$ cat config.mk
export PLATFORM = ihp-sg13g2
export DESIGN_NAME = maindec_exc_seq
export DESIGN_NICKNAME = d
export VERILOG_FILES = /design/src/rtl/maindec_exc_seq.sv
export SDC_FILE = /design/constraint.sdc
export NUM_CORES = 1
export LEC_CHECK = 0
export CELL_PAD_IN_SITES_DETAIL_PLACEMENT = 0
export CELL_PAD_IN_SITES_GLOBAL_PLACEMENT = 1
export CORE_AREA = 24 24 94 97
export DETAILED_ROUTE_END_ITERATION = 10
export DIE_AREA = 0 0 118 121
export DONT_BUFFER_PORTS = 1
export HOLD_SLACK_MARGIN = 0.02
export PLACE_DENSITY = 0.84
export RECOVER_POWER = 25
export SLEW_MARGIN = 20
export SYNTH_ARGS = -nofsm -noshare
export SYNTH_HDL_FRONTEND = slang
export SYNTH_SLANG_ARGS = --single-unit
$ cat constraint.sdc
create_clock -name clk -period 1.25 [get_ports clk]
set_input_delay 0.125 -clock clk [delete_from_list [all_inputs] [get_ports clk]]
set_output_delay 0.125 -clock clk [all_outputs]
set_load 0.1 [all_outputs]
$ cat src/rtl/maindec_exc_seq.sv
// Registered LEGv8 main decoder with an exception sequencer that detects invalid
// opcodes and prioritised external interrupts, flushes, runs the handler and returns on ERET.
module maindec_exc_seq #(
  parameter int NUM_IRQ      = 2,
  parameter int FLUSH_CYCLES = 2,
  parameter int ESTATUS_W    = 4
) (
  input  logic                 clk,
  input  logic                 reset,
  input  logic [10:0]          Op,
  input  logic                 OpValid,
  input  logic [NUM_IRQ-1:0]   ExtIRQ,
  output logic                 Reg2Loc,
  output logic                 MemtoReg,
  output logic                 RegWrite,
  output logic                 MemRead,
  output logic                 MemWrite,
  output logic                 Branch,
  output logic                 ERet,
  output logic [1:0]           ALUSrc,
  output logic [1:0]           ALUOp,
  output logic [ESTATUS_W-1:0] EStatus,
  output logic                 ExcTaken,
  output logic                 Flush,
  output logic                 InHandler,
  output logic                 CtrlValid
);

  typedef enum logic [1:0] {ST_RUN, ST_FLUSH, ST_HANDLER} state_t;

  state_t               r_state;
  logic [3:0]           r_flushCnt;
  logic [10:0]          r_ctrl;
  logic [ESTATUS_W-1:0] r_estatus;
  logic                 r_excTaken;
  logic                 r_flush;
  logic                 r_inHandler;
  logic                 r_ctrlValid;

  logic [10:0] w_ctrl;
  logic        w_known;
  logic        w_isEret;
  logic        w_invalid;
  logic        w_irqAny;
  logic [2:0]  w_irqIdx;
  logic        w_takeExc;

  // Control bundle: {Reg2Loc, ALUSrc[1:0], MemtoReg, RegWrite, MemRead, MemWrite, Branch, ALUOp[1:0], ERet}
  always_comb begin
    w_ctrl   = '0;
    w_known  = 1'b1;
    w_isEret = 1'b0;
    casez (Op)
      11'b11111000010: w_ctrl = {1'b0, 2'b01, 1'b1, 1'b1, 1'b1, 1'b0, 1'b0, 2'b00, 1'b0};
      11'b11111000000: w_ctrl = {1'b1, 2'b01, 1'b0, 1'b0, 1'b0, 1'b1, 1'b0, 2'b00, 1'b0};
      11'b10110100???: w_ctrl = {1'b1, 2'b00, 1'b0, 1'b0, 1'b0, 1'b0, 1'b1, 2'b01, 1'b0};
      11'b10001011000,
      11'b11001011000,
      11'b10001010000,
      11'b10101010000: w_ctrl = {1'b0, 2'b00, 1'b0, 1'b1, 1'b0, 1'b0, 1'b0, 2'b10, 1'b0};
      11'b11010110100: begin
        w_ctrl   = {1'b0, 2'b00, 1'b0, 1'b0, 1'b0, 1'b0, 1'b1, 2'b01, 1'b1};
        w_isEret = 1'b1;
      end
      11'b1101010100?: w_ctrl = {1'b1, 2'b10, 1'b0, 1'b1, 1'b0, 1'b0, 1'b0, 2'b01, 1'b0};
      default:         w_known = 1'b0;
    endcase
  end

  // Scan from the top so the lowest set bit (highest priority) wins.
  always_comb begin
    w_irqIdx = '0;
    for (int i = NUM_IRQ - 1; i >= 0; i--) begin
      if (ExtIRQ[i]) w_irqIdx = 3'(i);
    end
  end

  assign w_irqAny  = |ExtIRQ;
  assign w_invalid = OpValid && (!w_known || (w_isEret && (r_state == ST_RUN)));
  assign w_takeExc = w_invalid || ((r_state == ST_RUN) && w_irqAny);

  always_ff @(posedge clk or negedge reset) begin
    if (!reset) begin
      r_state     <= ST_RUN;
      r_flushCnt  <= '0;
      r_ctrl      <= '0;
      r_estatus   <= '0;
      r_excTaken  <= 1'b0;
      r_flush     <= 1'b0;
      r_inHandler <= 1'b0;
      r_ctrlValid <= 1'b0;
    end else begin
      r_excTaken <= 1'b0;
      case (r_state)
        ST_RUN, ST_HANDLER: begin
          if (w_takeExc) begin
            if (w_invalid)
              r_estatus <= (r_state == ST_RUN) ? ESTATUS_W'(2) : ESTATUS_W'(3);
            else
              r_estatus <= ESTATUS_W'(4'd8 + {1'b0, w_irqIdx});
            r_state     <= ST_FLUSH;
            r_flushCnt  <= 4'(FLUSH_CYCLES - 1);
            r_excTaken  <= 1'b1;
            r_flush     <= 1'b1;
            r_inHandler <= 1'b0;
            r_ctrl      <= '0;
            r_ctrlValid <= 1'b0;
          end else begin
            r_ctrl      <= OpValid ? w_ctrl : '0;
            r_ctrlValid <= OpValid;
            if ((r_state == ST_HANDLER) && OpValid && w_isEret) begin
              r_state     <= ST_RUN;
              r_inHandler <= 1'b0;
            end
          end
        end
        ST_FLUSH: begin
          r_ctrl      <= '0;
          r_ctrlValid <= 1'b0;
          if (r_flushCnt == 4'd0) begin
            r_flush     <= 1'b0;
            r_inHandler <= 1'b1;
            r_state     <= ST_HANDLER;
          end else begin
            r_flushCnt <= r_flushCnt - 4'd1;
          end
        end
        default: r_state <= ST_RUN;
      endcase
    end
  end

  assign {Reg2Loc, ALUSrc, MemtoReg, RegWrite, MemRead, MemWrite, Branch, ALUOp, ERet} = r_ctrl;
  assign EStatus   = r_estatus;
  assign ExcTaken  = r_excTaken;
  assign Flush     = r_flush;
  assign InHandler = r_inHandler;
  assign CtrlValid = r_ctrlValid;

endmodule

; Yosys cells after proc, flatten, opt, wreduce, memory -nomap -nowiden
; Cells that the tools add are included.
[totals]
reg_bits = 25
latchBits = 0
ram_bits = 0
mem_bits_ro = 0
input_bits = 16
output_inout_bits = 19
elab_cells = 73
memories = 0
[classes]
add_sub_neg = 2
multipliers = 0
div = 0
order_cmp = 0
n_eq_ne = 15
shifts = 0
n_mux = 28
bitwise_logic = 0
n_reduce_logical = 20
[ops]
columns = operator, count
row1 = equality test 11 bit (second input constant), 7
row2 = one-hot mux 11 bit (6 select lines), 1
row3 = two-way mux 11 bit, 2
row4 = one-hot mux 11 bit (2 select lines), 1
row5 = two-way mux 1 bit, 12
row6 = two-way mux 4 bit, 3
row7 = equality test 10 bit (second input constant), 1
row8 = AND reduction 3 bit, 3
row9 = OR reduction 9 bit, 1
row10 = equality test 8 bit (second input constant), 1
row11 = one-hot mux 4 bit (2 select lines), 1
row12 = two-way mux 2 bit, 3
row13 = != test 2 bit (second input constant), 3
row14 = one-hot mux 1 bit (2 select lines), 3
row15 = logical AND 1 bit, 5
row16 = adder 4 x 3 -> 4 bit (first input constant), 1
row17 = logical NOT 4 bit, 1
row18 = one-hot mux 2 bit (2 select lines), 1
row19 = AND reduction 2 bit, 2
row20 = OR reduction 2 bit, 2
row21 = OR reduction 4 bit, 1
row22 = subtractor 4 x 1 -> 4 bit (second input constant), 1
row23 = two-way mux 3 bit, 1
row24 = != test 3 bit (second input constant), 1
row25 = other kinds (6), 7

; Logic depth before layout (Yosys ltp)
; Gate-level depths: netlist of run 1.
[depth]
depth_word = 9
depth_mapped = 7
depth_no_buf = 6

; Worst setup path after synthesis of run 1
; No wires, ideal clock.
[synth_path]
path_type = input to register
start = input port Op[7]
end = register r_estatus[0] (netlist: EStatus[0])
setup_ps = 138
arrival_time_ps = 865
required_time_ps = 1112
slack_ps = 247
path_stages = 7
path_buffers = 1
cell_sequence = nor2b_1 > nand3b_1 > or4_1 > nand4_1 > buf_4 > nand2b_1 > a221oi_1
[synth_between]
elab_chain_cells = 8
word_cells_on_any_way = 19
cone_classes = eq/ne (9) / mux (3) / reduce/logical (7)
[synth_lines]
columns = element, line_no
row1 = start: declaration, 10  ; input logic [10:0] Op,
row2 = equality test 11 bit (tied with other cells), 53  ; casez (Op)
row3 = OR reduction 9 bit (no source line), n/a
row4 = two-way mux 1 bit, 53
row5 = logical NOT 1 bit, 79  ; assign w_invalid = OpValid && (!w_known || (w_isEret && (r_state == ST_RUN)));
row6 = logical OR 1 bit *, 79
row7 = logical AND 1 bit *, 79
row8 = logical OR 1 bit, 80  ; assign w_takeExc = w_invalid || ((r_state == ST_RUN) && w_irqAny);
row9 = AND reduction 2 bit (no source line), n/a
row10 = end signal: assignment, 98  ; r_estatus <= (r_state == ST_RUN) ? ESTATUS_W'(2) : ESTATUS_W'(3);
row11 = end signal: assignment, 100  ; r_estatus <= ESTATUS_W'(4'd8 + {1'b0, w_irqIdx});
row12 = end: declaration, 34  ; logic [ESTATUS_W-1:0] r_estatus;
; Mark *: on every way between the ends. The rest lies on a longest branch, timed or not.
; A chain may end at the register's enable or synchronous reset.

; Worst setup path in the final report of run 1
[layout_path]
start = register r_state[0]
end = register r_state[0]
[layout_between]
elab_chain_cells = 7
word_cells_on_any_way = 16
cone_classes = eq/ne (4) / mux (2) / reduce/logical (10)
[layout_lines]
columns = element, line_no
row1 = start: declaration, 31  ; state_t r_state;
row2 = start signal: assignment, 84  ; r_state <= ST_RUN;
row3 = start signal: assignment, 101  ; r_state <= ST_FLUSH;
row4 = start signal: assignment, 112  ; r_state <= ST_RUN;
row5 = logical NOT 2 bit, "79, 80, 94"
row6 = logical AND 1 bit, 79
row7 = logical OR 1 bit, 79
row8 = logical AND 1 bit, 79
row9 = logical OR 1 bit, 80
row10 = two-way mux 2 bit or != test 3 bit (tied branches), n/a
row11 = one-hot mux 2 bit (2 select lines) or AND reduction 2 bit (tied branches), n/a
; Parallel ways exist; a longest one is shown, timed or not.

==> out/metrics.csv, run 1 <==
stage,metric,value,unit
outcome,status,finished clean,
synth,post-synthesis register bit count,23,
worst_setup_path,Worst EP arrival,1.17,ns
global_routing,vias in the first global route,1032,
global_routing,initial antenna violation count,0,
sta,Finish-stage setup viols,0,
sta,worst clock skew,0.00721,ns
worst_setup_path,crit end category,flop,
route,WL Metal4,81,um
worst_setup_path,Worst R2R Setup Slack,0.15,ns
route,vias per cell,6.08,
flow_run,Max Cap Viol,0,
synth,synth warn,1,
route,"antenna viol nets, final",0,
place,DP Area,0.00233,sq mm
clock_tree,H-tree depth,2,
layout,"commonest cells after routing, fill and taps aside","nand2_1, dfrbpq_1, buf_1, o21ai_1, nor2_1",
synth,Synth Instances,141,
clock_tree,CTS Hold Bufs,0,
floorplan,die area,0.0143,sq mm
place,hpwl dp,3.52,mm
worst_setup_path,CP max FO,7,
route,DR WL/cell,24.9,um
sta,unrepaired setup endpoints after global routing,no,
worst_setup_path,r2r endpoint,r_state[0],
floorplan,die height,121,um
floorplan,Core Region,0.00474,sq mm
power_and_ir_drop,VDD IR-drop max,4360,uV
floorplan,# IOs,35,
route,1st-iter DRT viols,108,
layout,layout cell share with drive strength beyond 1,6.55,%
global_routing,pin count of the biggest net entering global routing,24,
sta,fin crit share,88.0,%
route,final WL,4.18,mm
clock_tree,post_cts resized,0,
place,routability cong.,0.534,
layout,nets,185,
sta,Peak Freq,909,MHz
worst_setup_path,critical path startpoint category,flop,
worst_setup_path,CP required,1.32,ns
power_and_ir_drop,LEAKAGE,152,nW
sta,worst slew pin tran,0.432,ns
route,Routed Metal2 length,2.23,mm
clock_tree,CTS root buf,buf_4,
route,First-pass DRT Iterations,4,
clock_tree,CTS Sinks,23,
clock_tree,CTS tree,built,
route,# DRC,0,
sta,fin. max-slew vios,0,
sta,final hold vios,0,
global_routing,first-pass GRT wire length,6.70,mm
sta,Setup TNS,0,ns
floorplan,num tapcells,0,
synth,Synth Cell Area,0.00219,sq mm
floorplan,Core Rows,18,
layout,antenna cell count,0,
layout,"commonest non-fill, non-tap cell in the layout",nand2_1,
layout,fill cell count,283,
synth,sequential-to-total area share from yosys stat,51.5,%
route,DR WL Metal3,1.87,mm
route,vias,1021,
clock_tree,clock buffer count from CTS,5,
worst_setup_path,Reg-to-Reg Start,r_state[0],
sta,max-fanout violation count,0,
clock_tree,Clock transition at path regs,0.05,ns
sta,Max-Slew Margin vs Limit,82.8,%
global_routing,all-layer global routing usage,4.33,%
clock_tree,postcts setup bufs,0,
power_and_ir_drop,total power divided by cell area,930,mW/mm^2
worst_setup_path,CP Class,reg -> reg,
layout,Final Instance Area,0.00244,sq mm
floorplan,initial core utilization,46.2,%
place,Port Buffers,0,
layout,P&R area growth vs syn,11.4,%
place,DP Cell Count,160,
clock_tree,maximum root-to-sink buffer count,2,
sta,min Tclk post-route,1.10,ns
worst_setup_path,Reg2Reg Depth,6,
synth,Synth cell types,26,
synth,Synth Area per Inst,15.5,sq um
layout,final std cells w/o fill,168,
floorplan,Die W,118,um
synth,Syn Nets,157,
clock_tree,clock insertion delay at the later pin of the skew report,0.19,ns
min_path,Hold Crit Class,in -> async,
global_routing,grt ovf,0,
[cells by family after synthesis]
| family | count (synthesis) | share of synthesized area (%) |
|---|---|---|
| AO/OA/AOI/OAI | 26 | 11.8 |
| flip-flops | 23 | 51.5 |
| buffers and inverters | 13 | 4.06 |
| multiplexers | 2 | 1.66 |
| AND/OR/NAND/NOR | 76 | 30.7 |
| other | 1 | 0.331 |
[per-layer routing]
metal,share of wire [%],track usage [%]
Metal5,0,0
Metal4,1.9,0
Metal3,45,6.84
Metal2,53,11.0
[worst max-delay path, stage by stage (launching register included)]
cell	delay, ns
dfrbpq_1	0.20
nor2_1	0.10
or4_1	0.12
nand4_1	0.18
buf_2	0.16
a21oi_2	0.12
or2_1	0.10
[cell usage after synthesis, drive strengths merged]
cell type  number  area, sq um
nor3            7         63.5
inv             8         43.5
nor2b           5         45.4
tielo           1         7.26
nand3b          2         25.4
or4             1         14.5
dfrbpq         23         1130
nand2b          7         63.5
a221oi          1         14.5
a21o            2         25.4
nor2           11         79.8
nand2          25          181
or2             2         18.1
nand4           2         21.8
o21ai          15          136
nand3           4         36.3
and2            5         45.4
a22oi           3         32.5
buf             5         45.4
a21oi           5         50.8
mux2            2         36.3
nor4            5         76.2
[state kept, by name, summed over array words and instances (netlist names)]
| register | count |
|---|---|
| CtrlValid | 1 |
| EStatus | 3 |
| ExcTaken | 1 |
| Flush | 1 |
| InHandler | 1 |
| r_ctrl | 10 |
| r_flushCnt | 4 |
| r_state | 2 |
[through the flow]
step                      power [mW]  setup slack [ns]  utilization [%]  hold WS, ns
after floorplan                 1.83             0.247                -        0.222
after global placement          1.96             0.149             49.2        0.234
after detailed placement        1.97            0.0721             49.2        0.234
after CTS                       2.28             0.136             50.8       0.0297
after global routing            2.39            0.0191             51.5       0.0217
final                           2.27             0.150             51.5       0.0278
[report_power, final]
group | switching [mW] | internal [mW]
Sequential | 0.116 | 1.19
Clock | 0.157 | 0.150
Combinational | 0.482 | 0.176
[final cells by class]
cell class                 count  area, sq um  area share (%)
sequential                    23         1130            46.2
clock buffer                   5         72.6            2.97
inverter                       8         43.5            1.78
timing repair buffer          26          218            8.92
tie                            1         7.26           0.297
clock inverter                 1         5.44           0.223
multi-input combinational    104          967            39.6
[worst max-delay path by stage]
stage / slack, ns / to / from / cells after the start
6_report: 0.15 / r_state[0] / r_state[0] / 6
5_1_grt: 0.02 / Flush / r_state[0] / 6
4_1_cts: 0.14 / r_state[0] / r_state[0] / 6
3_5_place_dp: 0.07 / InHandler / Op[1] / 7
3_3_place_gp: 0.15 / r_flushCnt[3] / Op[1] / 7
2_1_floorplan: 0.25 / EStatus[0] / Op[7] / 7
Note: power is estimated with default switching activity, not from simulation.
==> inputs of run 2 (changes only) <==
- CELL_PAD_IN_SITES_DETAIL_PLACEMENT: 0 -> 1
- CELL_PAD_IN_SITES_GLOBAL_PLACEMENT: 1 -> 2
- CORE_AREA: 24 24 94 97 -> 24 24 101 104
- DIE_AREA: 0 0 118 121 -> 0 0 125 128
- PLACE_DENSITY: 0.84 -> 0.85
==> run 2 against run 1 <==
Critical path type unchanged. Non-clock buffer count unchanged. Sequential share of layout area is 0.21 points higher. Register-to-register slack worse by 0.06 ns. Clock power increased by 1%. Wire length is 13% higher. Cell area fell by 0.45%. Worst setup slack worse by 0.059 ns. Largest cell class unchanged. Global-route usage shrank 0.11 points. Via count increased by 1.9%. Highest routed layer unchanged. Combinational power up 3.2%. Hold slack improved by 0.00090 ns. Critical endpoint is now r_flushCnt[0].
==> out/metrics.csv, run 2 (synthesis results as in run 1) <==
stage,metric,value,unit,change
clock_tree,CTS Sinks,23,,unchanged
route,First-pass DRT Iterations,3,,-1
place,Port Buffers,0,,unchanged
floorplan,initial core utilization,37.7,%,-8.5 points
floorplan,Core Region,0.00581,sq mm,+23%
outcome,status,finished clean,,
global_routing,grt ovf,0,,unchanged
power_and_ir_drop,total power divided by cell area,942,mW/mm^2,+1.3%
global_routing,vias in the first global route,1144,,+11%
place,routability cong.,0.525,,-1.7%
layout,Largest Register,r_ctrl,,
power_and_ir_drop,VDD IR-drop max,3930,uV,-9.7%
worst_setup_path,critical path startpoint category,flop,,
sta,fin crit share,92.7,%,+4.7 points
sta,Peak Freq,863,MHz,-5.1%
layout,fill cell count,422,,+49%
clock_tree,post_cts resized,0,,unchanged
floorplan,Core Rows,20,,+2
route,final WL,4.71,mm,+13%
power_and_ir_drop,switching share of power,33.9,%,+0.59 points
clock_tree,maximum root-to-sink buffer count,2,,unchanged
sta,worst clock skew,0.00696,ns,-0.000250 ns
sta,unrepaired setup endpoints after global routing,no,,
route,DR WL/cell,28.1,um,+13%
clock_tree,postcts setup bufs,0,,unchanged
layout,layout cell share with drive strength beyond 1,5.95,%,-0.60 points
route,vias per cell,6.19,,+1.9%
sta,Setup TNS,0,ns,unchanged
worst_setup_path,Worst R2R Setup Slack,0.09,ns,-0.06 ns
sta,Finish-stage setup viols,0,,unchanged
sta,final hold vios,0,,unchanged
place,DP Cell Count,162,,+1.3%
power_and_ir_drop,clock share of power,13.6,%,about the same
clock_tree,CTS tree,built,,
worst_setup_path,CP required,1.32,ns,about the same
clock_tree,CTS Hold Bufs,0,,unchanged
layout,final std cells w/o fill,168,,unchanged
place,DP Area,0.00235,sq mm,+0.93%
layout,antenna cell count,0,,unchanged
worst_setup_path,crit path launch,r_state[1],,
clock_tree,Clock transition at path regs,0.05,ns,about the same
layout,nets,185,,unchanged
layout,flip-flop count of the largest register after layout,10,,unchanged
worst_setup_path,CP max FO,7,,unchanged
sta,fin. max-slew vios,0,,unchanged
sta,worst slew pin tran,0.431,ns,-0.00125 ns
min_path,Hold Crit Class,in -> async,,
floorplan,num tapcells,0,,unchanged
floorplan,Die W,125,um,+5.9%
power_and_ir_drop,LEAKAGE,204,nW,+34%
layout,final core utilization,41.8,%,-9.7 points
worst_setup_path,Worst EP arrival,1.23,ns,+0.06 ns
clock_tree,clock buffer count from CTS,5,,unchanged
worst_setup_path,crit path capture,r_flushCnt[0],,
global_routing,first-pass GRT wire length,7.39,mm,+10%
sta,max-fanout violation count,0,,unchanged
global_routing,all-layer global routing usage,4.22,%,-0.11 points
route,"antenna viol nets, final",0,,unchanged
layout,Final Instance Area,0.00243,sq mm,-0.45%
clock_tree,clock insertion delay at the later pin of the skew report,0.19,ns,about the same
layout,"commonest cells after routing, fill and taps aside","nand2_1, buf_1, dfrbpq_1, o21ai_1, nor2_1",,
flow_run,Max Cap Viol,0,,unchanged
route,vias,1040,,+1.9%
power_and_ir_drop,Seq pwr share,56.8,%,-0.7 points
clock_tree,H-tree depth,2,,unchanged
route,1st-iter DRT viols,83,,-23%
worst_setup_path,crit end category,flop,,
route,# DRC,0,,unchanged
floorplan,die height,128,um,+5.8%
layout,"commonest non-fill, non-tap cell in the layout",nand2_1,,
worst_setup_path,Reg2Reg Depth,7,,+1
power_and_ir_drop,Cell Int Power,1.51,mW,about the same
global_routing,initial antenna violation count,0,,unchanged
worst_setup_path,r2r endpoint,r_flushCnt[0],,
clock_tree,CTS root buf,buf_4,,
power_and_ir_drop,Final Power,2.29,mW,+0.82%
floorplan,# IOs,35,,unchanged
worst_setup_path,CP Class,reg -> reg,,
floorplan,die area,0.0160,sq mm,+12%
sta,Max-Slew Margin vs Limit,82.8,%,about the same
layout,P&R area growth vs syn,10.9,%,
place,hpwl dp,3.89,mm,+11%
global_routing,pin count of the biggest net entering global routing,24,,unchanged
worst_setup_path,Reg-to-Reg Start,r_state[1],,
sta,min Tclk post-route,1.16,ns,+0.0587 ns
power_and_ir_drop,Comb power frac,29.7,%,+0.7 points
power_and_ir_drop,switching pwr,0.775,mW,+2.6%
[run 2: cell types whose count changed in the layout (fill, tap and decap cells not counted), sizes merged]
cell / before / now
buf: 29 / 31
dlygate4sd3: 2 / 0
[run 2: power groups by stage]
stage	registers, mW	logic [mW]	clock network [mW]
CTS	1.30	0.683	0.317
global placement	1.31	0.662	0
finish	1.30	0.679	0.311
global route	1.31	0.739	0.344
detailed placement	1.31	0.679	0
floorplan	1.54	0.294	0
[run 2: worst min-delay path by stage]
stage                      from    endpoint  slack (ns)  cells past startpoint
after detailed placement  reset  r_ctrl[10]        0.24                      0
after global placement    reset   CtrlValid        0.24                      0
final                     reset  r_state[1]        0.03                      0
after CTS                 reset  EStatus[3]        0.03                      0
after floorplan           reset   CtrlValid        0.22                      0
after global routing      reset  EStatus[3]        0.02                      0
[run 2: worst max-delay path, stage by stage, from the launching register on]
cell	delay (ns)
dfrbpq_1	0.19
nor2_1	0.15
or4_1	0.16
nand4_1	0.16
buf_8	0.13
buf_1	0.09
and2_1	0.09
a22oi_1	0.07
[run 2: final cells by class]
class                      instances  area, sq um  share of cell area, %
clock buffer                       5         72.6                   2.99
multi-input combinational        104          967                   39.8
inverter                           8         43.5                   1.79
tie                                1         7.26                  0.299
sequential                        23         1130                   46.4
clock inverter                     1         5.44                  0.224
timing repair buffer              26          207                   8.51
[run 2: through the flow]
step / hold WS (ns) / setup slack, ns
after floorplan: 0.222 / 0.247
after global placement: 0.238 / 0.136
after detailed placement: 0.238 / 0.0679
after CTS: 0.0324 / 0.0961
after global routing: 0.0214 / 0.0318
final: 0.0287 / 0.0910
[run 2: routing by layer]
layer	wire length [um]	GRT usage, %	vias to the layer above
Metal1	-	-	555
Metal2	2510	10.5	477
Metal3	2160	6.87	8
Metal4	34	0	0
Metal5	0	0	-
